This design was run with modified .lib files in place of the original ASAP7 PDK's. Gate delays, capacitances and power were changed (see the excerpt below), so these are not the results of the original ASAP7. The PDK's .lef, .gds and wire RC files are unchanged.

--- src/rtl/rv32im_div_unit.sv ---
// rv32im_div_unit: iterative radix-2 restoring divider for DIV/DIVU/REM/REMU.
// Optional RV32IM_DIV_FAST_PATH_EN returns at once when |divisor| > |dividend|.
module rv32im_div_unit #(
  parameter int XLEN  = 32,
  parameter int CNT_W = 6
) (
  input  logic            clk_i,
  input  logic            rst_i,
  input  logic            div_valid_i,
  output logic            div_ready_o,
  input  logic [1:0]      div_op_i,
  input  logic [XLEN-1:0] div_operand_1_i,
  input  logic [XLEN-1:0] div_operand_2_i,
  input  logic            div_kill_i,
  output logic            div_result_valid_o,
  input  logic            div_result_ready_i,
  output logic [XLEN-1:0] div_result_o,
  output logic            div_busy_o
);
  typedef enum logic [1:0] {IDLE, CALC, DONE} state_t;
  localparam logic [XLEN-1:0] MIN = {1'b1, {(XLEN-1){1'b0}}};
  state_t            state_q, state_d;
  logic              rem_sel_q, rem_sel_d, qneg_q, qneg_d, rneg_q, rneg_d;
  logic [XLEN-1:0]   rem_q, rem_d, quo_q, quo_d, dvs_q, dvs_d, result_q, result_d;
  logic [CNT_W-1:0]  cnt_q, cnt_d;
  logic              sgn, a_neg, b_neg, div0, ovf, fast, accept, ge;
  logic [XLEN-1:0]   abs_a, abs_b, new_rem, new_quo;
  logic [XLEN:0]     shifted;
  assign div_ready_o        = state_q == IDLE;
  assign div_result_valid_o = state_q == DONE;
  assign div_busy_o         = state_q != IDLE;
  assign div_result_o       = result_q;
  always_comb begin
    sgn     = ~div_op_i[0];
    a_neg   = sgn & div_operand_1_i[XLEN-1];
    b_neg   = sgn & div_operand_2_i[XLEN-1];
    abs_a   = a_neg ? -div_operand_1_i : div_operand_1_i;
    abs_b   = b_neg ? -div_operand_2_i : div_operand_2_i;
    div0    = div_operand_2_i == '0;
    ovf     = sgn & (div_operand_1_i == MIN) & (&div_operand_2_i);
`ifdef RV32IM_DIV_FAST_PATH_EN
    fast    = !div0 && (abs_b > abs_a);
`else
    fast    = 1'b0;
`endif
    accept  = div_valid_i & div_ready_o & ~div_kill_i;
    // rem < divisor always holds, so the shifted value is below 2*divisor and the difference fits XLEN bits
    shifted = {rem_q, quo_q[XLEN-1]};
    ge      = shifted >= {1'b0, dvs_q};
    new_rem = ge ? shifted[XLEN-1:0] - dvs_q : shifted[XLEN-1:0];
    new_quo = {quo_q[XLEN-2:0], ge};
    state_d   = state_q;
    rem_sel_d = rem_sel_q;
    qneg_d    = qneg_q;
    rneg_d    = rneg_q;
    rem_d     = rem_q;
    quo_d     = quo_q;
    dvs_d     = dvs_q;
    cnt_d     = cnt_q;
    result_d  = result_q;
    unique case (state_q)
      IDLE: if (accept) begin
        rem_sel_d = div_op_i[1];
        qneg_d    = (div_op_i == 2'b00) & (a_neg ^ b_neg);
        rneg_d    = (div_op_i == 2'b10) & a_neg;
        dvs_d     = abs_b;
        rem_d     = '0;
        quo_d     = abs_a;
        cnt_d     = CNT_W'(XLEN-1);
        state_d   = (div0 | ovf | fast) ? DONE : CALC;
        result_d  = div0 ? (div_op_i[1] ? div_operand_1_i : '1) :
                    ovf  ? (div_op_i[1] ? '0 : MIN) :
                           (div_op_i[1] ? div_operand_1_i : '0);
      end
      CALC: begin
        rem_d = new_rem;
        quo_d = new_quo;
        cnt_d = cnt_q - 1'b1;
        if (cnt_q == '0) begin
          state_d  = DONE;
          result_d = rem_sel_q ? (rneg_q ? -new_rem : new_rem) : (qneg_q ? -new_quo : new_quo);
        end
      end
      DONE: state_d = div_result_ready_i ? IDLE : DONE;
      default: state_d = IDLE;
    endcase
    if (div_kill_i && state_q != IDLE) state_d = IDLE;
  end
  always_ff @(posedge clk_i or posedge rst_i) begin
    if (rst_i) begin
      state_q   <= IDLE;
      rem_sel_q <= 1'b0;
      qneg_q    <= 1'b0;
      rneg_q    <= 1'b0;
      rem_q     <= '0;
      quo_q     <= '0;
      dvs_q     <= '0;
      cnt_q     <= '0;
      result_q  <= '0;
    end else begin
      state_q   <= state_d;
      rem_sel_q <= rem_sel_d;
      qneg_q    <= qneg_d;
      rneg_q    <= rneg_d;
      rem_q     <= rem_d;
      quo_q     <= quo_d;
      dvs_q     <= dvs_d;
      cnt_q     <= cnt_d;
      result_q  <= result_d;
    end
  end
endmodule

--- config.mk ---
export PLATFORM = asap7
export DESIGN_NAME = rv32im_div_unit
export DESIGN_NICKNAME = d
export VERILOG_FILES = /design/src/rtl/rv32im_div_unit.sv
export SDC_FILE = /design/constraint.sdc
export NUM_CORES = 1
export LEC_CHECK = 0
export ABC_AREA = 1
export ABC_CLOCK_PERIOD_IN_PS = 1085
export BC_NLDM_LIB_FILES = /design/modified/asap7sc7p5t_AO_RVT_FF_nldm_211120.lib /design/modified/asap7sc7p5t_INVBUF_RVT_FF_nldm_220122.lib /design/modified/asap7sc7p5t_OA_RVT_FF_nldm_211120.lib /design/modified/asap7sc7p5t_SIMPLE_RVT_FF_nldm_211120.lib /design/modified/asap7sc7p5t_SEQ_RVT_FF_nldm_220123.lib
export BUFFER_PORTS_ARGS = -buffer_cell BUFx2_ASAP7_75t_R
export CELL_PAD_IN_SITES_DETAIL_PLACEMENT = 0
export CELL_PAD_IN_SITES_GLOBAL_PLACEMENT = 1
export CORE_MARGIN = 1.5
export CORE_UTILIZATION = 53
export CORNER = BC
export CTS_CLUSTER_SIZE = 12
export DETAILED_ROUTE_END_ITERATION = 7
export PLACE_DENSITY = 0.95
export SYNTH_ARGS = -nofsm -noshare
export SYNTH_HDL_FRONTEND = slang
export SYNTH_SLANG_ARGS = --single-unit
--- constraint.sdc ---
# times in ps, capacitances in fF
create_clock -name clk_i -period 1085 [get_ports clk_i]
set_input_delay 162.75 -clock clk_i [delete_from_list [all_inputs] [get_ports clk_i]]
set_output_delay 162.75 -clock clk_i [all_outputs]
set_load 10 [all_outputs]
--- asap7_excerpts/config.mk ---
# Some lines of asap7/config.mk
# The design's config.mk overrides what is set with ?=.
export DONT_USE_CELLS          = *x1p*_ASAP7* *xp*_ASAP7*
export DONT_USE_CELLS          += SDF* ICG*
export PLACE_DENSITY ?= 0.60
export MIN_ROUTING_LAYER       ?= M2
export MIN_CLK_ROUTING_LAYER   ?= M4
export MAX_ROUTING_LAYER       ?= M7
--- asap7_excerpts/tech.lef ---
# Some lines of asap7/lef/asap7_tech_1x_201209.lef
LAYER M2
  TYPE ROUTING ;
  DIRECTION HORIZONTAL ;
  WIDTH 0.018 ;
  PITCH 0.045 0.036 ;
END M2
LAYER M3
  TYPE ROUTING ;
  DIRECTION VERTICAL ;
  PITCH 0.036 ;
  WIDTH 0.018 ;
END M3
LAYER M4
  TYPE ROUTING ;
  DIRECTION HORIZONTAL ;
  PITCH 0.048 ;
  WIDTH 0.024 ;
END M4
LAYER M5
  TYPE ROUTING ;
  DIRECTION VERTICAL ;
  PITCH 0.048 ;
  WIDTH 0.024 ;
END M5
LAYER M6
  TYPE ROUTING ;
  DIRECTION HORIZONTAL ;
  PITCH 0.064 ;
  WIDTH 0.032 ;
END M6
LAYER M7
  TYPE ROUTING ;
  DIRECTION VERTICAL ;
  PITCH 0.064 ;
  WIDTH 0.032 ;
  TYPE ROUTING ;
  DIRECTION VERTICAL ;
END M7
# Some lines of asap7/lef/asap7sc7p5t_28_R_1x_220121a.lef
SITE asap7sc7p5t
  CLASS CORE ;
  SIZE 0.054 BY 0.270 ;
END asap7sc7p5t
--- asap7_excerpts/setRC.tcl ---
# Some lines of asap7/setRC.tcl
# kohm/um and fF/um, for estimates until the routed wires are extracted.
set_layer_rc -layer M2 -resistance 4.62311E-02 -capacitance 1.84542E-01
set_layer_rc -layer M3 -resistance 3.63251E-02 -capacitance 1.53955E-01
set_layer_rc -layer M4 -resistance 2.03083E-02 -capacitance 1.89434E-01
set_layer_rc -layer M5 -resistance 1.93005E-02 -capacitance 1.71593E-01
set_layer_rc -layer M6 -resistance 1.18619E-02 -capacitance 1.76146E-01
set_layer_rc -layer M7 -resistance 1.25311E-02 -capacitance 1.47030E-01
set_wire_rc -signal -resistance 3.23151E-02 -capacitance 1.73323E-01
set_wire_rc -clock -resistance 5.13971E-02 -capacitance 1.44549E-01
--- asap7_excerpts/modified/cells.lib ---
/* modified .lib: these are not the original PDK's values */
/* Excerpt of the modified library that the flow read. Cells: for some kinds of gate, the type with
   the most instances after synthesis of the first run. Some cells of the worst setup path after
   synthesis of the first run are included. Some of that path's arcs have their delay table, with
   only the index points near the path's slews and loads. Of an arc's conditions, only those that
   set its delay on the path are kept. The other tables are samples, cut to their first index
   points. All files have the units and conditions of the first. Everything else is left out. */
/* /design/modified/asap7sc7p5t_AO_RVT_FF_nldm_211120.lib (modified) */
library (asap7sc7p5t_AO_RVT_FF_nldm_211120) {
  delay_model : table_lookup;
  capacitive_load_unit (1,ff);
  leakage_power_unit : "1pW";
  time_unit : "1ps";
  voltage_unit : "1V";
  input_threshold_pct_fall : 50;
  input_threshold_pct_rise : 50;
  nom_voltage : 0.77;
  output_threshold_pct_fall : 50;
  output_threshold_pct_rise : 50;
  slew_lower_threshold_pct_fall : 10;
  slew_lower_threshold_pct_rise : 10;
  slew_upper_threshold_pct_fall : 90;
  slew_upper_threshold_pct_rise : 90;
  lu_table_template (delay_template_7x7_x1) {
    variable_1 : input_net_transition;
    variable_2 : total_output_net_capacitance;
  }
  power_lut_template (power_template_7x7_x1) {
    variable_1 : input_transition_time;
    variable_2 : total_output_net_capacitance;
  }
  cell (AO21x1_ASAP7_75t_R) {
    area : 0.08748;
    leakage_power () {
      value : 86.1159;
    }
    pin (Y) {
      direction : output;
      function : "(A1 * A2) + (B)";
      max_capacitance : 46.08;
      internal_power () {
        related_pin : "B";
        when : "(!A1 * !A2)";
        rise_power (power_template_7x7_x1) {
          index_1 ("5, 10, 20");
          index_2 ("0.72, 1.44, 2.88");
          values ( \
            "0.169406, 0.177375, 0.184287", \
            "0.161272, 0.167829, 0.174983", \
            "0.156509, 0.162453, 0.170008" \
          );
        }
      }
    }
    pin (A1) {
      direction : input;
      capacitance : 0.607608;
      rise_capacitance : 0.607608;
      fall_capacitance : 0.599365;
    }
    pin (A2) {
      direction : input;
      capacitance : 0.62149;
      rise_capacitance : 0.62149;
      fall_capacitance : 0.621321;
    }
    pin (B) {
      direction : input;
      capacitance : 0.621774;
      rise_capacitance : 0.614282;
      fall_capacitance : 0.621774;
    }
  }
  cell (AOI21x1_ASAP7_75t_R) {
    area : 0.11664;
    pin (Y) {
      direction : output;
      function : "(!A1 * !B) + (!A2 * !B)";
      max_capacitance : 23.04;
      timing () {
        related_pin : "A2";
        timing_sense : negative_unate;
        timing_type : combinational;
        cell_rise (delay_template_7x7_x1) {
          index_1 ("20, 40");
          index_2 ("0.36, 0.72, 1.44");
          values ( \
            "10.0526, 11.3254, 13.6587", \
            "12.5761, 14.11, 16.9366" \
          );
        }
      }
    }
    pin (A1) {
      direction : input;
      capacitance : 1.21499;
      rise_capacitance : 1.19881;
      fall_capacitance : 1.21499;
    }
    pin (A2) {
      direction : input;
      capacitance : 1.06797;
      rise_capacitance : 1.06706;
      fall_capacitance : 1.06797;
    }
    pin (B) {
      direction : input;
      capacitance : 1.21679;
      rise_capacitance : 1.21679;
      fall_capacitance : 1.21435;
    }
  }
}
/* /design/modified/asap7sc7p5t_INVBUF_RVT_FF_nldm_220122.lib (modified) */
library (asap7sc7p5t_INVBUF_RVT_FF_nldm_211120) {
  lu_table_template (delay_template_7x7_x1) {
    variable_1 : input_net_transition;
    variable_2 : total_output_net_capacitance;
  }
  cell (BUFx2_ASAP7_75t_R) {
    area : 0.0729;
    leakage_power () {
      value : 61.7548;
    }
    pin (Y) {
      direction : output;
      function : "A";
      max_capacitance : 92.16;
    }
    pin (A) {
      direction : input;
      capacitance : 0.455863;
      rise_capacitance : 0.455863;
      fall_capacitance : 0.455598;
    }
  }
  cell (BUFx6f_ASAP7_75t_R) {
    area : 0.1458;
    pin (Y) {
      direction : output;
      function : "A";
      max_capacitance : 184.32;
      timing () {
        related_pin : "A";
        timing_sense : positive_unate;
        timing_type : combinational;
        cell_fall (delay_template_7x7_x1) {
          index_1 ("10, 20, 40, 80");
          index_2 ("2.88, 5.76, 11.52");
          values ( \
            "27.1312, 30.4177, 36.0223", \
            "33.3744, 36.7119, 42.2139", \
            "42.335, 45.8577, 51.6148", \
            "54.904, 58.7346, 64.9261" \
          );
        }
      }
    }
    pin (A) {
      direction : input;
      capacitance : 1.0532;
      rise_capacitance : 1.0532;
      fall_capacitance : 1.0504;
    }
  }
  cell (INVx1_ASAP7_75t_R) {
    area : 0.04374;
    leakage_power () {
      value : 32.6162;
    }
    pin (Y) {
      direction : output;
      function : "!A";
      max_capacitance : 46.08;
      timing () {
        related_pin : "A";
        timing_sense : negative_unate;
        timing_type : combinational;
        cell_rise (delay_template_7x7_x1) {
          index_1 ("5, 10");
          index_2 ("0.72, 1.44");
          values ( \
            "8.28838, 11.4399", \
            "10.647, 14.1236" \
          );
        }
      }
    }
    pin (A) {
      direction : input;
      capacitance : 0.69739;
      rise_capacitance : 0.697352;
      fall_capacitance : 0.69739;
    }
  }
}
/* /design/modified/asap7sc7p5t_OA_RVT_FF_nldm_211120.lib (modified) */
library (asap7sc7p5t_OA_RVT_FF_nldm_211120) {
  lu_table_template (delay_template_7x7_x1) {
    variable_1 : input_net_transition;
    variable_2 : total_output_net_capacitance;
  }
  cell (OAI21x1_ASAP7_75t_R) {
    area : 0.11664;
    leakage_power () {
      value : 45.7873;
    }
    pin (Y) {
      direction : output;
      function : "(!A1 * !A2) + (!B)";
      max_capacitance : 46.08;
      timing () {
        related_pin : "A2";
        timing_sense : negative_unate;
        timing_type : combinational;
        cell_fall (delay_template_7x7_x1) {
          index_1 ("10, 20");
          index_2 ("0.72, 1.44, 2.88");
          values ( \
            "9.15186, 11.2097, 15.0133", \
            "10.8752, 13.2005, 17.3759" \
          );
        }
      }
    }
    pin (A1) {
      direction : input;
      capacitance : 0.904623;
      rise_capacitance : 0.904623;
      fall_capacitance : 0.894192;
    }
    pin (A2) {
      direction : input;
      capacitance : 0.787612;
      rise_capacitance : 0.786655;
      fall_capacitance : 0.787612;
    }
    pin (B) {
      direction : input;
      capacitance : 1.00659;
      rise_capacitance : 1.00614;
      fall_capacitance : 1.00659;
    }
  }
}
/* /design/modified/asap7sc7p5t_SIMPLE_RVT_FF_nldm_211120.lib (modified) */
library (asap7sc7p5t_SIMPLE_RVT_FF_nldm_250407) {
  lu_table_template (delay_template_7x7) {
    variable_1 : input_net_transition;
    variable_2 : total_output_net_capacitance;
  }
  power_lut_template (power_template_7x7) {
    variable_1 : input_transition_time;
    variable_2 : total_output_net_capacitance;
  }
  cell (AND2x4_ASAP7_75t_R) {
    area : 0.1458;
    pin (Y) {
      direction : output;
      function : "(A * B)";
      max_capacitance : 184.32;
      timing () {
        related_pin : "B";
        timing_sense : positive_unate;
        timing_type : combinational;
        cell_rise (delay_template_7x7) {
          index_1 ("10, 20");
          index_2 ("2.88, 5.76");
          values ( \
            "20.4683, 23.7579", \
            "23.8715, 27.1805" \
          );
        }
      }
    }
    pin (A) {
      direction : input;
      capacitance : 0.868783;
      rise_capacitance : 0.868783;
      fall_capacitance : 0.851374;
    }
    pin (B) {
      direction : input;
      capacitance : 0.837221;
      rise_capacitance : 0.835735;
      fall_capacitance : 0.837221;
    }
  }
  cell (AND3x1_ASAP7_75t_R) {
    area : 0.08748;
    cell_leakage_power : 37.3997;
    leakage_power () {
      value : 37.3997;
    }
    pin (Y) {
      direction : output;
      function : "(A * B * C)";
      max_capacitance : 46.08;
    }
    pin (A) {
      direction : input;
      capacitance : 0.503058;
      rise_capacitance : 0.502365;
      fall_capacitance : 0.503058;
    }
    pin (B) {
      direction : input;
      capacitance : 0.471584;
      rise_capacitance : 0.471584;
      fall_capacitance : 0.462983;
    }
    pin (C) {
      direction : input;
      capacitance : 0.496971;
      rise_capacitance : 0.496971;
      fall_capacitance : 0.487778;
    }
  }
  cell (FAx1_ASAP7_75t_R) {
    area : 0.20412;
    cell_leakage_power : 72.715;
    leakage_power () {
      value : 72.715;
    }
    pin (CON) {
      direction : output;
      function : "(!A * !B) + (!A * !CI) + (!B * !CI)";
      max_capacitance : 46.08;
      timing () {
        related_pin : "A";
        timing_sense : negative_unate;
        timing_type : combinational;
        cell_rise (delay_template_7x7) {
          index_1 ("5, 10, 20");
          index_2 ("0.72, 1.44");
          values ( \
            "16.7149, 21.2129", \
            "18.3265, 22.8397", \
            "21.2746, 25.7875" \
          );
        }
      }
    }
    pin (SN) {
      direction : output;
      function : "(A * B * !CI) + (A * !B * CI) + (!A * B * CI) + (!A * !B * !CI)";
      max_capacitance : 46.08;
    }
    pin (A) {
      direction : input;
      capacitance : 1.45073;
      rise_capacitance : 1.45073;
      fall_capacitance : 1.44939;
    }
    pin (B) {
      direction : input;
      capacitance : 1.59181;
      rise_capacitance : 1.58948;
      fall_capacitance : 1.59181;
    }
    pin (CI) {
      direction : input;
      capacitance : 1.17242;
      rise_capacitance : 1.17082;
      fall_capacitance : 1.17242;
    }
  }
  cell (NAND2x1_ASAP7_75t_R) {
    area : 0.08748;
    cell_leakage_power : 45.2741;
    leakage_power () {
      value : 45.2741;
    }
    pin (Y) {
      direction : output;
      function : "(!A) + (!B)";
      max_capacitance : 46.08;
      timing () {
        related_pin : "A";
        timing_sense : negative_unate;
        timing_type : combinational;
        cell_rise (delay_template_7x7) {
          index_1 ("20, 40");
          index_2 ("1.44, 2.88");
          values ( \
            "28.7942, 36.7774", \
            "38.3623, 48.7642" \
          );
        }
      }
    }
    pin (A) {
      direction : input;
      capacitance : 0.917133;
      rise_capacitance : 0.917133;
      fall_capacitance : 0.888513;
    }
    pin (B) {
      direction : input;
      capacitance : 0.918467;
      rise_capacitance : 0.917099;
      fall_capacitance : 0.918467;
    }
  }
  cell (NOR2x1_ASAP7_75t_R) {
    area : 0.08748;
    cell_leakage_power : 49.084;
    leakage_power () {
      value : 49.084;
    }
    pin (Y) {
      direction : output;
      function : "(!A * !B)";
      max_capacitance : 46.08;
      timing () {
        related_pin : "A";
        timing_sense : negative_unate;
        timing_type : combinational;
        cell_rise (delay_template_7x7) {
          index_1 ("10, 20, 40, 80");
          index_2 ("0.72, 1.44, 2.88");
          values ( \
            "13.1178, 16.3128, 22.3986", \
            "15.6912, 19.5004, 26.2628", \
            "19.1495, 23.8365, 31.927", \
            "23.1735, 29.4425, 39.7287" \
          );
        }
      }
      internal_power () {
        related_pin : "B";
        rise_power (power_template_7x7) {
          index_1 ("5, 10");
          index_2 ("0.72, 1.44");
          values ( \
            "0.536155, 0.548545", \
            "0.522379, 0.532654" \
          );
        }
      }
    }
    pin (A) {
      direction : input;
      capacitance : 0.740819;
      rise_capacitance : 0.71587;
      fall_capacitance : 0.740819;
    }
    pin (B) {
      direction : input;
      capacitance : 0.750849;
      rise_capacitance : 0.750849;
      fall_capacitance : 0.749516;
    }
  }
  cell (OR4x1_ASAP7_75t_R) {
    area : 0.10206;
    cell_leakage_power : 34.828;
    leakage_power () {
      value : 34.828;
    }
    pin (Y) {
      direction : output;
      function : "(A) + (B) + (C) + (D)";
      max_capacitance : 46.08;
      timing () {
        related_pin : "A";
        timing_sense : positive_unate;
        timing_type : combinational;
        cell_rise (delay_template_7x7) {
          index_1 ("5, 10");
          index_2 ("0.72, 1.44, 2.88");
          values ( \
            "20.7423, 25.0251, 33.057", \
            "23.7061, 27.994, 36.0494" \
          );
        }
      }
    }
    pin (A) {
      direction : input;
      capacitance : 0.486128;
      rise_capacitance : 0.486128;
      fall_capacitance : 0.484981;
    }
    pin (B) {
      direction : input;
      capacitance : 0.454097;
      rise_capacitance : 0.445587;
      fall_capacitance : 0.454097;
    }
    pin (C) {
      direction : input;
      capacitance : 0.453127;
      rise_capacitance : 0.443753;
      fall_capacitance : 0.453127;
    }
    pin (D) {
      direction : input;
      capacitance : 0.466528;
      rise_capacitance : 0.456336;
      fall_capacitance : 0.466528;
    }
  }
  cell (TIEHIx1_ASAP7_75t_R) {
    area : 0.04374;
    cell_leakage_power : 0.812955;
    leakage_power () {
      value : 0.812955;
    }
    pin (H) {
      direction : output;
      function : "1";
    }
  }
  cell (XNOR2x1_ASAP7_75t_R) {
    area : 0.17496;
    pin (Y) {
      direction : output;
      function : "(A * B) + (!A * !B)";
      max_capacitance : 46.08;
      timing () {
        related_pin : "B";
        timing_sense : positive_unate;
        timing_type : combinational;
        when : "A";
        cell_fall (delay_template_7x7) {
          index_1 ("10, 20, 40, 80");
          index_2 ("0.72, 1.44");
          values ( \
            "16.0694, 17.9938", \
            "19.3627, 21.2867", \
            "24.0852, 26.0687", \
            "30.6513, 32.723" \
          );
        }
      }
    }
    pin (A) {
      direction : input;
      capacitance : 1.32816;
      rise_capacitance : 1.2929;
      fall_capacitance : 1.32816;
    }
    pin (B) {
      direction : input;
      capacitance : 1.3424;
      rise_capacitance : 1.33111;
      fall_capacitance : 1.3424;
    }
  }
  cell (XOR2x2_ASAP7_75t_R) {
    area : 0.16038;
    cell_leakage_power : 104.095;
    leakage_power () {
      value : 104.095;
    }
    pin (Y) {
      direction : output;
      function : "(A * !B) + (!A * B)";
      max_capacitance : 92.16;
    }
    pin (A) {
      direction : input;
      capacitance : 0.786703;
      rise_capacitance : 0.725788;
      fall_capacitance : 0.786703;
    }
    pin (B) {
      direction : input;
      capacitance : 0.854575;
      rise_capacitance : 0.854575;
      fall_capacitance : 0.849408;
    }
  }
}
/* /design/modified/asap7sc7p5t_SEQ_RVT_FF_nldm_220123.lib (modified) */
library (asap7sc7p5t_SEQ_RVT_FF_nldm_220123) {
  lu_table_template (delay_template_7x7) {
    variable_1 : input_net_transition;
    variable_2 : total_output_net_capacitance;
  }
  power_lut_template (passive_power_template_7x1) {
    variable_1 : input_transition_time;
  }
  cell (DFFASRHQNx1_ASAP7_75t_R) {
    area : 0.37908;
    leakage_power () {
      value : 188.764;
    }
    pin (QN) {
      direction : output;
      function : "IQN";
      max_capacitance : 46.08;
      timing () {
        related_pin : "CLK";
        timing_sense : non_unate;
        timing_type : rising_edge;
        cell_rise (delay_template_7x7) {
          index_1 ("5, 10, 20");
          index_2 ("2.88, 5.76");
          values ( \
            "80.5714, 97.4111", \
            "83.2301, 100.066", \
            "87.9415, 104.783" \
          );
        }
      }
    }
    pin (CLK) {
      direction : input;
      capacitance : 0.417616;
      rise_capacitance : 0.417616;
      fall_capacitance : 0.417455;
      internal_power () {
        when : "(!D * !RESETN * !SETN * !QN)";
        rise_power (passive_power_template_7x1) {
          index_1 ("5, 10, 20");
          values ( \
            "0.384675, 0.379109, 0.373718" \
          );
        }
      }
    }
    pin (D) {
      direction : input;
      capacitance : 0.517446;
      rise_capacitance : 0.517446;
      fall_capacitance : 0.515024;
    }
    pin (RESETN) {
      direction : input;
      capacitance : 0.666414;
      rise_capacitance : 0.666414;
      fall_capacitance : 0.664251;
    }
    pin (SETN) {
      direction : input;
      capacitance : 0.966502;
      rise_capacitance : 0.964551;
      fall_capacitance : 0.966502;
    }
    ff (IQN,IQNN) {
      clear : "!SETN";
      clocked_on : "CLK";
      next_state : "!D";
      preset : "!RESETN";
    }
  }
}
# results with the modified .lib
Yosys cells after proc, flatten, opt, wreduce, memory -nomap -nowiden

Index checks and enable logic that the tools add are counted.

Reductions and logical operators: 12
Equality and inequality tests: 8
Muxes and demuxes: 26
Add/sub/neg operators: 6
Order comparisons: 1
Bitwise gates (word level): 12

Operator list:

| kind                                                 | number |
|---|---|
| 2-to-1 mux 32 bit                                    | 15 |
| one-hot mux 32 bit (2 select lines)                  | 3 |
| negator 32 bit                                       | 4 |
| >= comparator 33 x 32 -> 1 bit                       | 1 |
| equality test 32 bit (second input constant)         | 1 |
| zero test 32 bit                                     | 1 |
| AND reduction 32 bit                                 | 1 |
| subtractor 32 bit                                    | 1 |
| one-hot mux 6 bit (2 select lines)                   | 1 |
| 2-to-1 mux 2 bit                                     | 5 |
| bitwise AND 1 bit                                    | 8 |
| zero test 6 bit                                      | 1 |
| 2-to-1 mux 6 bit                                     | 1 |
| one-hot mux 2 bit (3 select lines)                   | 1 |
| AND reduction 2 bit                                  | 3 |
| subtractor 6 x 1 -> 6 bit (second input constant)    | 1 |
| equality test 2 bit (second input constant)          | 2 |
| zero test 2 bit                                      | 2 |
| nonzero test 2 bit                                   | 2 |
| != test 3 x 1 -> 1 bit (second input constant)       | 1 |
| != test 3 bit (second input constant)                | 1 |
| AND reduction 3 bit                                  | 1 |
| equality test 2 x 1 -> 1 bit (second input constant) | 1 |
| != test 2 x 1 -> 1 bit (second input constant)       | 1 |
| 5 further kinds                                      | 6 |

Input port bits: 71
Logic and storage cells: 74
Bits in registers: 139

Logic depth before layout (Yosys ltp)

Gate-level depths: netlist of the first run.

Depth after elaboration: 8
Gate-level depth with buffers: 22
Depth with buffers taken out: 20

Worst setup path before layout of the first run

Ideal clock, no wire load.

Path kind: flip-flop to flip-flop
Start: register rem_q[14]
End: register result_q[15] (netlist: div_result_o[15])
Buffers on the path: 2
Setup time: 27.1 ps
Cell stages (with the launch flop): 20
Data required time: 1,057.9 ps
Arrival: 547.7 ps
Setup slack: 510.2 ps
Period minus slack after synthesis: 574.8 ps
Cells stage by stage: DFFASRHQNx1 -> NOR2x1 -> OAI21x1 -> NOR2x1 -> NAND2x1 -> NOR2x1 -> AOI21x1 -> OAI21x1 -> BUFx6f -> BUFx12f -> NOR3x2 -> OAI22x1 -> NOR2x1 -> AND2x2 -> AND2x4 -> NOR2x2 -> XNOR2x1 -> OAI21x1 -> NAND2x1 -> AOI21x1

Cells in the longest elaborated chain, start to end: 7
Elaborated cells on any way between the ends: 10
Those cells by class: add/sub: 3; order compare: 1; mux: 6

RTL lines:

| element                                                                    | line   | RTL |
|---|---|---|
| start: declaration                                                         | 24     | `logic [XLEN-1:0] rem_q, rem_d, quo_q, quo_d, dvs_q, dvs_d, result_q, result_d;` |
| start signal: assignment                                                   | 105    | `rem_q <= rem_d;` |
| subtractor 32 bit / >= comparator 33 x 32 -> 1 bit (equally long branches) | 50, 49 |  |
| 2-to-1 mux 32 bit                                                          | 50     | `new_rem = ge ? shifted[XLEN-1:0] - dvs_q : shifted[XLEN-1:0];` |
| negator 32 bit                                                             | 81     | `result_d = rem_sel_q ? (rneg_q ? -new_rem : new_rem) : (qneg_q ? -new_quo : new_quo);` |
| 2-to-1 mux 32 bit                                                          | 81     |  |
| 2-to-1 mux 32 bit *                                                        | 81     |  |
| 2-to-1 mux 32 bit *                                                        | 79     | `if (cnt_q == '0) begin` |
| one-hot mux 32 bit (2 select lines) *                                      | 61     | `unique case (state_q)` |
| end signal: assignment                                                     | 109    | `result_q <= result_d;` |
| end: declaration                                                           | 24     |  |

Mark *: on every way between the ends. The rest lies on a longest branch, timed or not. The select of a mux whose other input is x is not followed.
A chain may end at the register's enable or synchronous reset.

Worst setup path after layout of the first run

Start: register rem_q[14]
End: register result_q[31] (netlist: div_result_o[31])

Same word-level chain as after synthesis.

Cells and area after synthesis of the first run, for the excerpt's cell types

Instances and area:

| cell type                     | number | area (um2) |
|---|---|---|
| INVx1                         | 254    | 11.110 |
| NOR2x1                        | 226    | 19.770 |
| AO21x1                        | 201    | 17.583 |
| AOI21x1                       | 154    | 17.963 |
| OAI21x1                       | 147    | 17.146 |
| DFFASRHQNx1                   | 139    | 52.692 |
| XOR2x2                        | 91     | 14.595 |
| AND3x1                        | 86     | 7.523 |
| BUFx2                         | 74     | 5.395 |
| NAND2x1                       | 55     | 4.811 |
| BUFx6f                        | 6      | 0.875 |
| OR4x1                         | 3      | 0.306 |
| AND2x4                        | 2      | 0.292 |
| FAx1                          | 1      | 0.204 |
| XNOR2x1                       | 1      | 0.175 |
| TIEHIx1                       | 1      | 0.044 |
| types not in the excerpt (32) | 410    | 52.124 |
| total                         | 1,851  | 222.607 |

Cell delays on the worst setup path before layout of the first run

Ideal clock, no wire load.

Path kind: flip-flop to flip-flop
Launch clock arrival: 0.0 ps

Arc by arc:

| cell type   | pins    | edges      | slew at the input (ps) | load (fF) | arc delay (ps) |
|---|---|---|---|---|---|
| DFFASRHQNx1 | CLK->QN | rise->rise | 0.0                    | 3.52      | 81.7 |
| NOR2x1      | B->Y    | rise->fall | 54.1                   | 2.53      | 33.4 |
| OAI21x1     | A1->Y   | fall->rise | 39.9                   | 2.37      | 27.8 |
| NOR2x1      | A->Y    | rise->fall | 34.8                   | 2.97      | 33.7 |
| NAND2x1     | A->Y    | fall->rise | 39.8                   | 1.62      | 39.6 |
| NOR2x1      | A->Y    | rise->fall | 43.9                   | 1.07      | 25.5 |
| AOI21x1     | A2->Y   | fall->rise | 28.0                   | 0.79      | 12.7 |
| OAI21x1     | A2->Y   | rise->fall | 14.6                   | 2.56      | 15.2 |
| BUFx6f      | A->Y    | fall->fall | 23.4                   | 10.69     | 43.0 |
| BUFx12f     | A->Y    | fall->fall | 26.2                   | 17.67     | 43.8 |
| NOR3x2      | A->Y    | fall->rise | 26.2                   | 2.38      | 20.1 |
| OAI22x1     | A1->Y   | rise->fall | 28.7                   | 1.44      | 18.8 |
| NOR2x1      | A->Y    | fall->rise | 22.7                   | 1.63      | 21.0 |
| AND2x2      | A->Y    | rise->rise | 29.5                   | 3.13      | 28.4 |
| AND2x4      | B->Y    | rise->rise | 19.2                   | 2.43      | 23.1 |
| NOR2x2      | B->Y    | rise->fall | 10.5                   | 2.98      | 15.3 |
| XNOR2x1     | B->Y    | fall->fall | 32.2                   | 0.79      | 22.4 |
| OAI21x1     | A2->Y   | fall->rise | 13.2                   | 0.92      | 12.9 |
| NAND2x1     | B->Y    | rise->fall | 22.9                   | 1.07      | 17.6 |
| AOI21x1     | A2->Y   | fall->rise | 28.2                   | 0.52      | 11.7 |

Arrival: 547.7 ps
Data required time: 1,057.9 ps
Setup slack: 510.2 ps

# results with the modified .lib
==> summary.md, run 1 <==
| Metric | Value |
|---|---|
| Dpl cell area | 233 um2 |
| Cell area after layout | 238 um2 |
| Post-synthesis sequential area ratio | between 20% and 30% |
| Share of layout cells above drive strength 1 | a little under a quarter |
| FMAX | 1330 MHz |
| Peak VDD IR | around 2.8 mV |
| Drt first pass iters | 4 |
| Pre-CTS WS | 350 ps |
| Max Cap Viol | 0 |
| Skew-Pair Late Insertion Delay | 133 ps |
| Post-Synthesis Cells | 1851 |
| Core area | approximately 410 um2 |
| Required @ worst endpoint | 1194 ps |
| DRT antenna net count | 0 |
| Post-CTS sizing | 0 |
| Total track usage | 12.3% |
| Type of the tightest min-delay check | in2async |
| Chip width | ~23 um |
| Avg Inst Size Synth | approximately 0.12 um2 |
| Initial DRC count | about 440 |
| Worst slew pin tran | 337 ps |
| CTS clock-pin slew for the worst setup and hold paths | 25 ps |
| # setup viols final | 0 |
| Setup TNS | 0 ps |
| DRC | 0 |
| Worst Skew | 7.44 ps |
| Synth Warn # | 1 |
| Number of global-route vias before repair | 15300 |
| Via density | 8.12 |
| Critical Path Fanout Max | 15 |
| Root Driver | BUFx4 |
| Die area | 552 um2 |
| CTS Buf Count | 17 |
| Area taken by multi-input logic gates | around 150 um2 |
| Rows | 75 |
| # port buffers | 105 |
| Final HPWL from detailed placement | roughly 4600 um |
| First-pass GRT wire length | 8670 um |
| Routed length per placed instance | around 2.6 um |
| Final-stage net count | 2097 |
| FF/Latch Area | around 53 um2 |
| # IOs | 106 |
| DRT M2 WL | 2040 um |
| Final period utilization | 69.5% |
| Run status | finished with violations |
| CTS Buffer Depth | 2 |
| Non-Filler Instances | 2188 |
| Inserted Diodes | 0 |
| Cell Area, Synth | ~220 um2 |
| Critical path type | reg2reg |
| Netlist cell types | 48 |
| CP startpoint kind | register |
| Asr flop ratio synth | 100% |
| Failing checks | slew limit |
| PD cells | 11600 mW/mm2 |
| DRT Wirelength | 5740 um |
| H-tree depth | 4 |
| Hold_buf cts | 0 |
| Final Wtd Congestion | 0.618 |
| Final worst slack | 331 ps |
| CTS tree | done |
| Routed via count | 17800 |
| Pin count of the biggest net entering global routing | between 100 and 150 |
| Total chip power | about 2.8 mW |
| P&R area growth vs syn | 6.97% |
| Hold Vio Cnt, Final | 0 |
| RSZ-0062 raised after global routing | false |
| Tmin final | around 750 ps |
| Grt total ovfl | 0 |
| Flops & latches, synth | 139 |
| Ys flop type | DFFASRHQNx1 |
| Worst setup EP type | register |
| M3 wire length | between 2000 and 3000 um |
| Max-slew headroom | -5.42% |
| CP arrival | around 860 ps |
| Fillers | 2217 |
| Clock sinks | about 140 |
| Starting Density | between 50% and 60% |
| Die height | 23.5 um |
| Leakage | 102 nW |
| Post-CTS Setup Inserts | 0 |
| Routed length on M4 | 856 um |
| Dpl cells | roughly 2200 |
| Slew Viols, Final | 28 |
-- cell type report --
class,count,share of cell area [%]
clock buffer,26,1.82
clock inverter,6,0.147
inverter,259,4.82
multi-input combinational,1350,62.7
sequential,139,22.1
tap,150,1.84
tie,139,2.55
timing repair buffer,119,4.02
-- report_power, final --
group	internal [mW]	switching, mW
clock	0.147	0.0690
sequential	0.366	0.114
combinational	0.916	1.16
-- kinds of logic (layout without fill, tap and decap cells) --
| group | after synthesis | after routing | synth area share [%] |
|---|---|---|---|
| buffers and inverters | 361 | 410 | 9.30 |
| adder cells (fa/ha/maj) | 2 | 2 | 0.151 |
| AND/OR/NAND/NOR | 544 | 544 | 23.8 |
| flip-flops | 139 | 139 | 23.7 |
| AO/OA/AOI/OAI | 678 | 678 | 33.9 |
| XOR/XNOR | 126 | 126 | 9.10 |
| other | 1 | 139 | 0.0196 |
-- stage by stage --
step           util, %  hold slack (ps)
6_report          57.5             44.7
5_1_grt           57.5             39.2
3_5_place_dp      56.2             63.9
4_1_cts           57.4             43.1
2_1_floorplan        -             61.7
3_3_place_gp      56.1             63.9
-- registers in the layout, summed over array words and instances (netlist names) --
register,cells
div_result_o,32
dvs_q,32
quo_q,32
rem_q,32
cnt_q,6
state_q,2
qneg_q,1
rem_sel_q,1
rneg_q,1
-- worst paths after layout --
check / from / endpoint / slack, ps / cells past startpoint
min in group clk_i: div_operand_2_i[31] / dvs_q[31]$_DFFE_PP0P_ / 50 / 3
hold reg to reg: div_result_o[20]$_DFFE_PP0P_ / div_result_o[20]$_DFFE_PP0P_ / 65 / 1
max in group asynchronous: rst_i / div_result_o[5]$_DFFE_PP0P_ / 841 / 3
setup reg to reg: rem_q[14]$_DFFE_PP0P_ / div_result_o[31]$_DFFE_PP0P_ / 331 / 19
hold / removal: rst_i / rem_q[6]$_DFFE_PP0P_ / 45 / 2
setup / recovery: rem_q[14]$_DFFE_PP0P_ / div_result_o[31]$_DFFE_PP0P_ / 331 / 19
-- synthesized netlist by cell type, types with 4 or more instances --
cell type / count / share of area [%]
AO31x2: 5 / 0.52
AO32x1: 32 / 1.7
INVx1: 254 / 5.0
AO21x1: 201 / 7.9
AND5x1: 10 / 0.52
AND3x1: 86 / 3.4
AO22x1: 17 / 1.0
NAND2x1: 55 / 2.2
BUFx6f: 6 / 0.39
AOI22x1: 17 / 1.1
OAI21x1: 147 / 7.7
NOR3x1: 18 / 1.3
XNOR2x2: 32 / 2.3
BUFx12f: 5 / 0.59
XOR2x2: 91 / 6.6
NOR3x2: 8 / 1.0
OAI22x1: 31 / 2.0
AOI21x1: 154 / 8.1
BUFx3: 12 / 0.47
NAND2x2: 5 / 0.33
AND4x1: 20 / 0.92
OA21x2: 56 / 2.6
NOR2x2: 24 / 1.6
AOI211x1: 9 / 0.71
AND2x2: 83 / 3.3
DFFASRHQNx1: 139 / 24
INVx2: 4 / 0.10
NOR2x1: 226 / 8.9
AO221x1: 4 / 0.26
BUFx2: 74 / 2.4
-- layout by cell type, fill, tap and decap left out, types with 56 or more instances in the layout --
master,count
AND2x2,83
TIEHIx1,139
OA21x2,56
DFFASRHQNx1,139
AO21x1,201
INVx1,250
XOR2x2,91
BUFx2,107
OAI21x1,147
AOI21x1,154
NOR2x1,225
AND3x1,86
-- metal layers --
metal	vias up	part of all wire, %	global-route usage [%]
M1	6423	-	-
M2	9740	35	30.4
M3	1483	47	23.8
M4	121	15	3.51
M5	6	2.3	2.49
M6	0	0.017	0
M7	-	0	0
-- worst max-delay path: stages (launching register included) --
cell and delay, ps:
DFFASRHQNx1 97, NOR2x1 37, OAI21x1 31, NOR2x1 37, NAND2x1 42, NOR2x1 27, AOI21x1 14, OAI21x1 63
NOR2x2 88, INVx2 72, OAI21x1 32, NOR2x2 28, NAND2x2 28, NOR2x2 24, AND2x2 26, AOI21x1 13
NOR2x1 23, AOI21x1 14, AOI21x1 11, OAI21x1 13
(Power assumes the default switching activity.)
==> run 2: changes to the inputs <==
--- a/config.mk
+++ b/config.mk
@@ -6,17 +6,17 @@
 export NUM_CORES = 1
 export LEC_CHECK = 0
 export ABC_AREA = 1
-export ABC_CLOCK_PERIOD_IN_PS = 1085
+export ABC_CLOCK_PERIOD_IN_PS = 767
 export BC_NLDM_LIB_FILES = /design/modified/asap7sc7p5t_AO_RVT_FF_nldm_211120.lib /design/modified/asap7sc7p5t_INVBUF_RVT_FF_nldm_220122.lib /design/modified/asap7sc7p5t_OA_RVT_FF_nldm_211120.lib /design/modified/asap7sc7p5t_SIMPLE_RVT_FF_nldm_211120.lib /design/modified/asap7sc7p5t_SEQ_RVT_FF_nldm_220123.lib
 export BUFFER_PORTS_ARGS = -buffer_cell BUFx2_ASAP7_75t_R
 export CELL_PAD_IN_SITES_DETAIL_PLACEMENT = 0
 export CELL_PAD_IN_SITES_GLOBAL_PLACEMENT = 1
 export CORE_MARGIN = 1.5
-export CORE_UTILIZATION = 53
+export CORE_UTILIZATION = 49
 export CORNER = BC
 export CTS_CLUSTER_SIZE = 12
 export DETAILED_ROUTE_END_ITERATION = 7
-export PLACE_DENSITY = 0.95
+export PLACE_DENSITY = 0.89
 export SYNTH_ARGS = -nofsm -noshare
 export SYNTH_HDL_FRONTEND = slang
 export SYNTH_SLANG_ARGS = --single-unit
==> constraint.sdc (replaced) <==
# times in ps, capacitances in fF
create_clock -name clk_i -period 767 [get_ports clk_i]
set_input_delay 115.05 -clock clk_i [delete_from_list [all_inputs] [get_ports clk_i]]
set_output_delay 115.05 -clock clk_i [all_outputs]
set_load 10 [all_outputs]
# results with the modified .lib
==> summary.md, run 2 (same netlist as run 1, synthesis figures left out) <==
| Metric | Value |
|---|---|
| DRT Wirelength | 5790 um (+0.77%) |
| Root Driver | BUFx8 |
| Reg2reg setup slack | 93 ps (-239 ps) |
| Critical path type | reg2reg |
| Total chip power | 4.04 mW (+46%) |
| Worst Reg-to-Reg Cells | 18 (-1) |
| Core area | 448 um2 (+8.1%) |
| Critical Path Fanout Max | 28 (+13) |
| Post-CTS sizing | 0 (unchanged) |
| # IOs | 106 (unchanged) |
| Leakage | 104 nW (+2.0%) |
| Area taken by multi-input logic gates | 149 um2 (unchanged) |
| H-tree depth | 4 (unchanged) |
| Fillers | 2401 (+8.3%) |
| Final worst slack | 92.6 ps (-239 ps) |
| Rows | 78 (+4.0%) |
| Grt total ovfl | 0 (unchanged) |
| Slew Viols, Final | 0 (-100%) |
| PD cells | 16800 mW/mm2 (+44%) |
| Peak VDD IR | 4.29 mV (+53%) |
| CTS Buf Count | 17 (unchanged) |
| Pre-CTS WS | 110 ps (-240 ps) |
| Post-CTS Setup Inserts | 0 (unchanged) |
| Skew-Pair Late Insertion Delay | 122 ps (-11 ps) |
| CTS Buffer Depth | 2 (unchanged) |
| Final HPWL from detailed placement | 4620 um (+0.98%) |
| Worst Skew | 9.02 ps (+1.58 ps) |
| Hold path cells | 3 |
| Via density | 7.97 (-1.9%) |
| Starting Density | 49.7% (-4.0 points) |
| Run status | finished, final reports clean |
| CTS tree | done |
| # port buffers | 105 (unchanged) |
| Die area | 591 um2 (+7.1%) |
| Setup TNS | 0 ps (unchanged) |
| Final Wtd Congestion | 0.629 (+1.8%) |
| FMAX | 1480 MHz (+12%) |
| Share of layout cells above drive strength 1 | 23.5% (+0.15 points) |
| CP startpoint kind | register |
| Pin count of the biggest net entering global routing | 75 (-31%) |
| Final period utilization | 87.9% (+18 points) |
| CP arrival | 770 ps (-93 ps) |
| Chip width | 24.3 um (+3.5%) |
| Number of global-route vias before repair | 15200 (-0.88%) |
| First-pass GRT wire length | 8700 um (+0.42%) |
| Max Cap Viol | 0 (unchanged) |
| Worst slew pin tran | 284 ps (-53.0 ps) |
| Total track usage | 11.7% (-0.64 points) |
| Clock sinks | 139 (unchanged) |
| Hold Vio Cnt, Final | 0 (unchanged) |
| Commonest non-fill, non-tap cell in the layout | INVx1 |
| Routed via count | 17500 (-1.5%) |
| CTS clock-pin slew for the worst setup and hold paths | 21 ps (-4 ps) |
| P&R area growth vs syn | 8.19% |
| Worst setup EP type | register |
| Initial DRC count | 390 (-12%) |
| Tmin final | 674 ps (-79.4 ps) |
| Routed length per placed instance | 2.63 um (+0.31%) |
| Most frequent cells in the layout | INVx1 (250), NOR2x1 (225), AO21x1 (201), AOI21x1 (154), OAI21x1 (147) |
| Required @ worst endpoint | 862 ps (-332 ps) |
| Final-stage net count | 2102 (+0.24%) |
| Hold slack | 14.8 ps (-29.9 ps) |
| DRT antenna net count | 0 (unchanged) |
| # setup viols final | 0 (unchanged) |
| Hold_buf cts | 0 (unchanged) |
| Inserted Diodes | 0 (unchanged) |
| Max-slew headroom | 11.1% (+17 points) |
| DRC | 0 (unchanged) |
| Drt first pass iters | 4 (unchanged) |
| Die height | 24.3 um (+3.5%) |
| Type of the tightest min-delay check | in2reg |
| RSZ-0062 raised after global routing | false |
| FF/Latch Area | 52.7 um2 (unchanged) |
| Final Core Density | 53.8% (-3.7 points) |
-- run 2: stage by stage --
step / instance area, um2 / instances
final: 241 / 2198
after global routing: 241 / 2198
after CTS: 241 / 2198
after global placement: 233 / 2166
after detailed placement: 234 / 2167
after floorplan: 229 / 1989
-- run 2: worst paths after layout --
kind	startpoint	end
min in group asynchronous	rst_i	div_result_o[6]$_DFFE_PP0P_
setup / recovery	rem_q[22]$_DFFE_PP0P_	div_result_o[16]$_DFFE_PP0P_
max in group asynchronous	rst_i	dvs_q[21]$_DFFE_PP0P_
hold reg to reg	div_result_o[13]$_DFFE_PP0P_	div_result_o[13]$_DFFE_PP0P_
hold / removal	div_operand_2_i[31]	dvs_q[31]$_DFFE_PP0P_
setup reg to reg	rem_q[22]$_DFFE_PP0P_	div_result_o[16]$_DFFE_PP0P_
-- run 2: critical path, stage by stage, from the launching register on --
cell and delay, ps:
DFFASRHQNx1 110, NOR2x1 34, OAI21x1 19, NOR2x2 27
AND2x2 32, NAND2x2 14, AOI21x1 24, BUFx6f 63
NOR3x1 50, NOR2x1 43, NOR2x1 33, INVx1 28
NOR2x1 21, AOI21x1 18, NOR2x2 33, XOR2x1 29
OAI22x1 15, NAND2x1 22, AOI21x1 15
-- run 2: cell type report --
class	count	share of cell area (%)
flip-flops and latches	139	21.9
multi-input cells	1350	62.0
clock inverters	10	0.254
tie cells	139	2.52
clock buffers	21	2.66
inverters	259	4.77
repair buffers	124	4.06
well taps	156	1.89
-- run 2: report_power, final --
group / internal (mW) / switching, mW
registers: 0.517 / 0.161
clock network: 0.333 / 0.114
logic: 1.28 / 1.63
-- run 2: routing by layer --
layer	wire length [um]	global-route usage [%]	vias up
M7	0	0	-
M6	9	0	0
M5	106	1.97	2
M4	686	2.79	105
M3	2780	23.1	1253
M2	2200	29.1	9721
M1	-	-	6431
==> run 3: changes to the inputs <==
--- a/config.mk
+++ b/config.mk
@@ -12,11 +12,11 @@
 export CELL_PAD_IN_SITES_DETAIL_PLACEMENT = 0
 export CELL_PAD_IN_SITES_GLOBAL_PLACEMENT = 1
 export CORE_MARGIN = 1.5
-export CORE_UTILIZATION = 49
+export CORE_UTILIZATION = 25
 export CORNER = BC
 export CTS_CLUSTER_SIZE = 12
 export DETAILED_ROUTE_END_ITERATION = 7
-export PLACE_DENSITY = 0.89
+export PLACE_DENSITY = 0.55
 export SYNTH_ARGS = -nofsm -noshare
 export SYNTH_HDL_FRONTEND = slang
 export SYNTH_SLANG_ARGS = --single-unit
# results with the modified .lib
==> summary.md, run 3 (same netlist as run 1, synthesis figures left out) <==
| Metric | Value |
|---|---|
| Run status | finished, final reports clean |
| Rows | 110 (+41%) |
| Non-Filler Instances | 2321 (+5.6%) |
| Share of layout cells above drive strength 1 | 23.6% (+0.11 points) |
| Worst slew pin tran | 283 ps (-1.43 ps) |
| Dpl cells | 2288 (+5.6%) |
| H-tree depth | 4 (unchanged) |
| Drt first pass iters | 4 (unchanged) |
| Pre-CTS WS | 93.0 ps (-16.8 ps) |
| Peak VDD IR | 3.65 mV (-15%) |
| DRT Wirelength | 6840 um (+18%) |
| CTS Buf Count | 17 (unchanged) |
| Inserted Diodes | 0 (unchanged) |
| First-pass GRT wire length | 9860 um (+13%) |
| Final period utilization | 88.0% (about the same) |
| Final worst slack | 92.0 ps (-0.545 ps) |
| Root Driver | BUFx8 |
| Number of global-route vias before repair | 15200 (+0.59%) |
| CTS clock-pin slew for the worst setup and hold paths | 22 ps (about the same) |
| Skew-Pair Late Insertion Delay | 137 ps (+15 ps) |
| Most frequent cells in the layout | INVx1 (250), NOR2x1 (225), AO21x1 (201), AOI21x1 (154), OAI21x1 (147) |
| Worst Skew | 14.1 ps (+5.13 ps) |
| Fillers | 4247 (+77%) |
| Die area | 0.00108 mm2 (+82%) |
| Max Cap Viol | 0 (unchanged) |
| Via density | 7.45 (-6.5%) |
| Pin count of the biggest net entering global routing | 74 (-1.3%) |
| Starting Density | 25.1% (-25 points) |
| Leakage | 104 nW (-0.50%) |
| Slew Viols, Final | 0 (unchanged) |
| Commonest non-fill, non-tap cell in the layout | INVx1 |
| PD cells | 16700 mW/mm2 (-0.36%) |
| Routed via count | 17300 (-1.2%) |
| Setup TNS | 0 ps (unchanged) |
| Final-stage net count | 2104 (+0.095%) |
| DRC | 0 (unchanged) |
| FMAX | 1480 MHz (about the same) |
| Max-slew headroom | 11.6% (+0.45 points) |
| FF/Latch Area | 52.7 um2 (unchanged) |
| Critical path type | reg2reg |
| RSZ-0062 raised after global routing | false |
| # setup viols final | 0 (unchanged) |
| Required @ worst endpoint | 875 ps (+13 ps) |
| CP arrival | 783 ps (+13 ps) |
| Initial DRC count | 296 (-24%) |
| Clock sinks | 139 (unchanged) |
| CP startpoint kind | register |
| P&R area growth vs syn | 9.58% |
| Worst setup EP type | register |
| DRT antenna net count | 0 (unchanged) |
| # IOs | 106 (unchanged) |
| Tmin final | 675 ps (+0.545 ps) |
| # port buffers | 105 (unchanged) |
| Core area | 885 um2 (+98%) |
| Type of the tightest min-delay check | in2reg |
| Die height | 32.8 um (+35%) |
| Final Wtd Congestion | 0.583 (-7.2%) |
| Routed length per placed instance | 2.95 um (+12%) |
| Final HPWL from detailed placement | 5460 um (+18%) |
| Grt total ovfl | 0 (unchanged) |
| Chip width | 32.8 um (+35%) |
| Total track usage | 7.61% (-4.1 points) |
| Area taken by multi-input logic gates | 149 um2 (unchanged) |
| CTS tree | done |
| Cell area after layout | 244 um2 (+1.3%) |
| Hold Vio Cnt, Final | 0 (unchanged) |
| Critical Path Fanout Max | 9 (-68%) |
| CTS Buffer Depth | 2 (unchanged) |
| Dpl cell area | 237 um2 (+1.4%) |
## run 3: cell types whose count changed in the layout (fill, tap and decap cells not counted)
cell     change
BUFx24       -1
INVx4        +1
BUFx4f       +1
BUFx2        +1
BUFx16f      -1
BUFx3        +4
BUFx6f       -2
## run 3: per-layer routing
metal | up-vias | global-route usage [%] | routed length [um]
M7 | - | 0 | 0
M6 | 0 | 0 | 0
M5 | 0 | 1.49 | 146
M4 | 98 | 2.33 | 478
M3 | 746 | 15.0 | 3280
M2 | 10000 | 18.1 | 2940
M1 | 6436 | - | -
## run 3: final cells by class
| class | count | area share (%) |
|---|---|---|
| Sequential cell | 139 | 21.6 |
| Timing Repair Buffer | 126 | 3.93 |
| Tap cell | 276 | 3.30 |
| Clock buffer | 21 | 2.50 |
| Multi-Input combinational cell | 1350 | 61.2 |
| Tie cell | 139 | 2.49 |
| Inverter | 259 | 4.71 |
| Clock inverter | 11 | 0.287 |
## run 3: power by group
part           internal, mW  switching [mW]
Clock                 0.321           0.122
Combinational          1.29            1.67
Sequential            0.517           0.160
Total                  2.13            1.95
## run 3: through the flow
| stage | hold WS [ps] | power, mW | utilization (%) |
|---|---|---|---|
| 6_report | 6.45 | 4.07 | 27.6 |
| 5_1_grt | 2.07 | 4.24 | 27.6 |
| 4_1_cts | 3.57 | 4.08 | 27.6 |
| 3_5_place_dp | 64.4 | 3.64 | 26.8 |
| 3_3_place_gp | 64.2 | 3.63 | 26.8 |
| 2_1_floorplan | 61.7 | 3.20 | - |
## run 3: path summary, 6_finish.rpt
| kind | startpoint | to | slack, ps | depth (start not counted) |
|---|---|---|---|---|
| min reg2reg | div_result_o[22]$_DFFE_PP0P_ | div_result_o[22]$_DFFE_PP0P_ | 65 | 1 |
| max | rem_q[22]$_DFFE_PP0P_ | div_result_o[16]$_DFFE_PP0P_ | 92 | 19 |
| min | div_operand_1_i[23] | quo_q[23]$_DFFE_PP0P_ | 6 | 3 |
| min in group asynchronous | rst_i | div_result_o[31]$_DFFE_PP0P_ | 26 | 3 |
| max in group asynchronous | rst_i | div_result_o[22]$_DFFE_PP0P_ | 569 | 4 |
| max reg2reg | rem_q[22]$_DFFE_PP0P_ | div_result_o[16]$_DFFE_PP0P_ | 92 | 19 |
## run 3: worst max-delay path, stage by stage (launching register included)
cell and delay (ps):
DFFASRHQNx1 110, XOR2x2 44, NOR2x2 18, NAND2x1 31, NOR2x1 32, NAND2x1 29
OAI21x1 14, AOI21x1 37, BUFx3 61, AOI21x1 15, NOR2x1 34, NOR2x1 33
INVx1 28, NOR2x1 23, AOI21x1 19, NOR2x2 34, XOR2x1 28, OAI22x1 15
NAND2x1 28, AOI21x1 17
## run 3: timing repair
action / CTS / global route
hold buffers: 1 / 0
resized for setup: 0 / 0
endpoints found under the hold margin: 4 / 0
setup buffers: 0 / 0
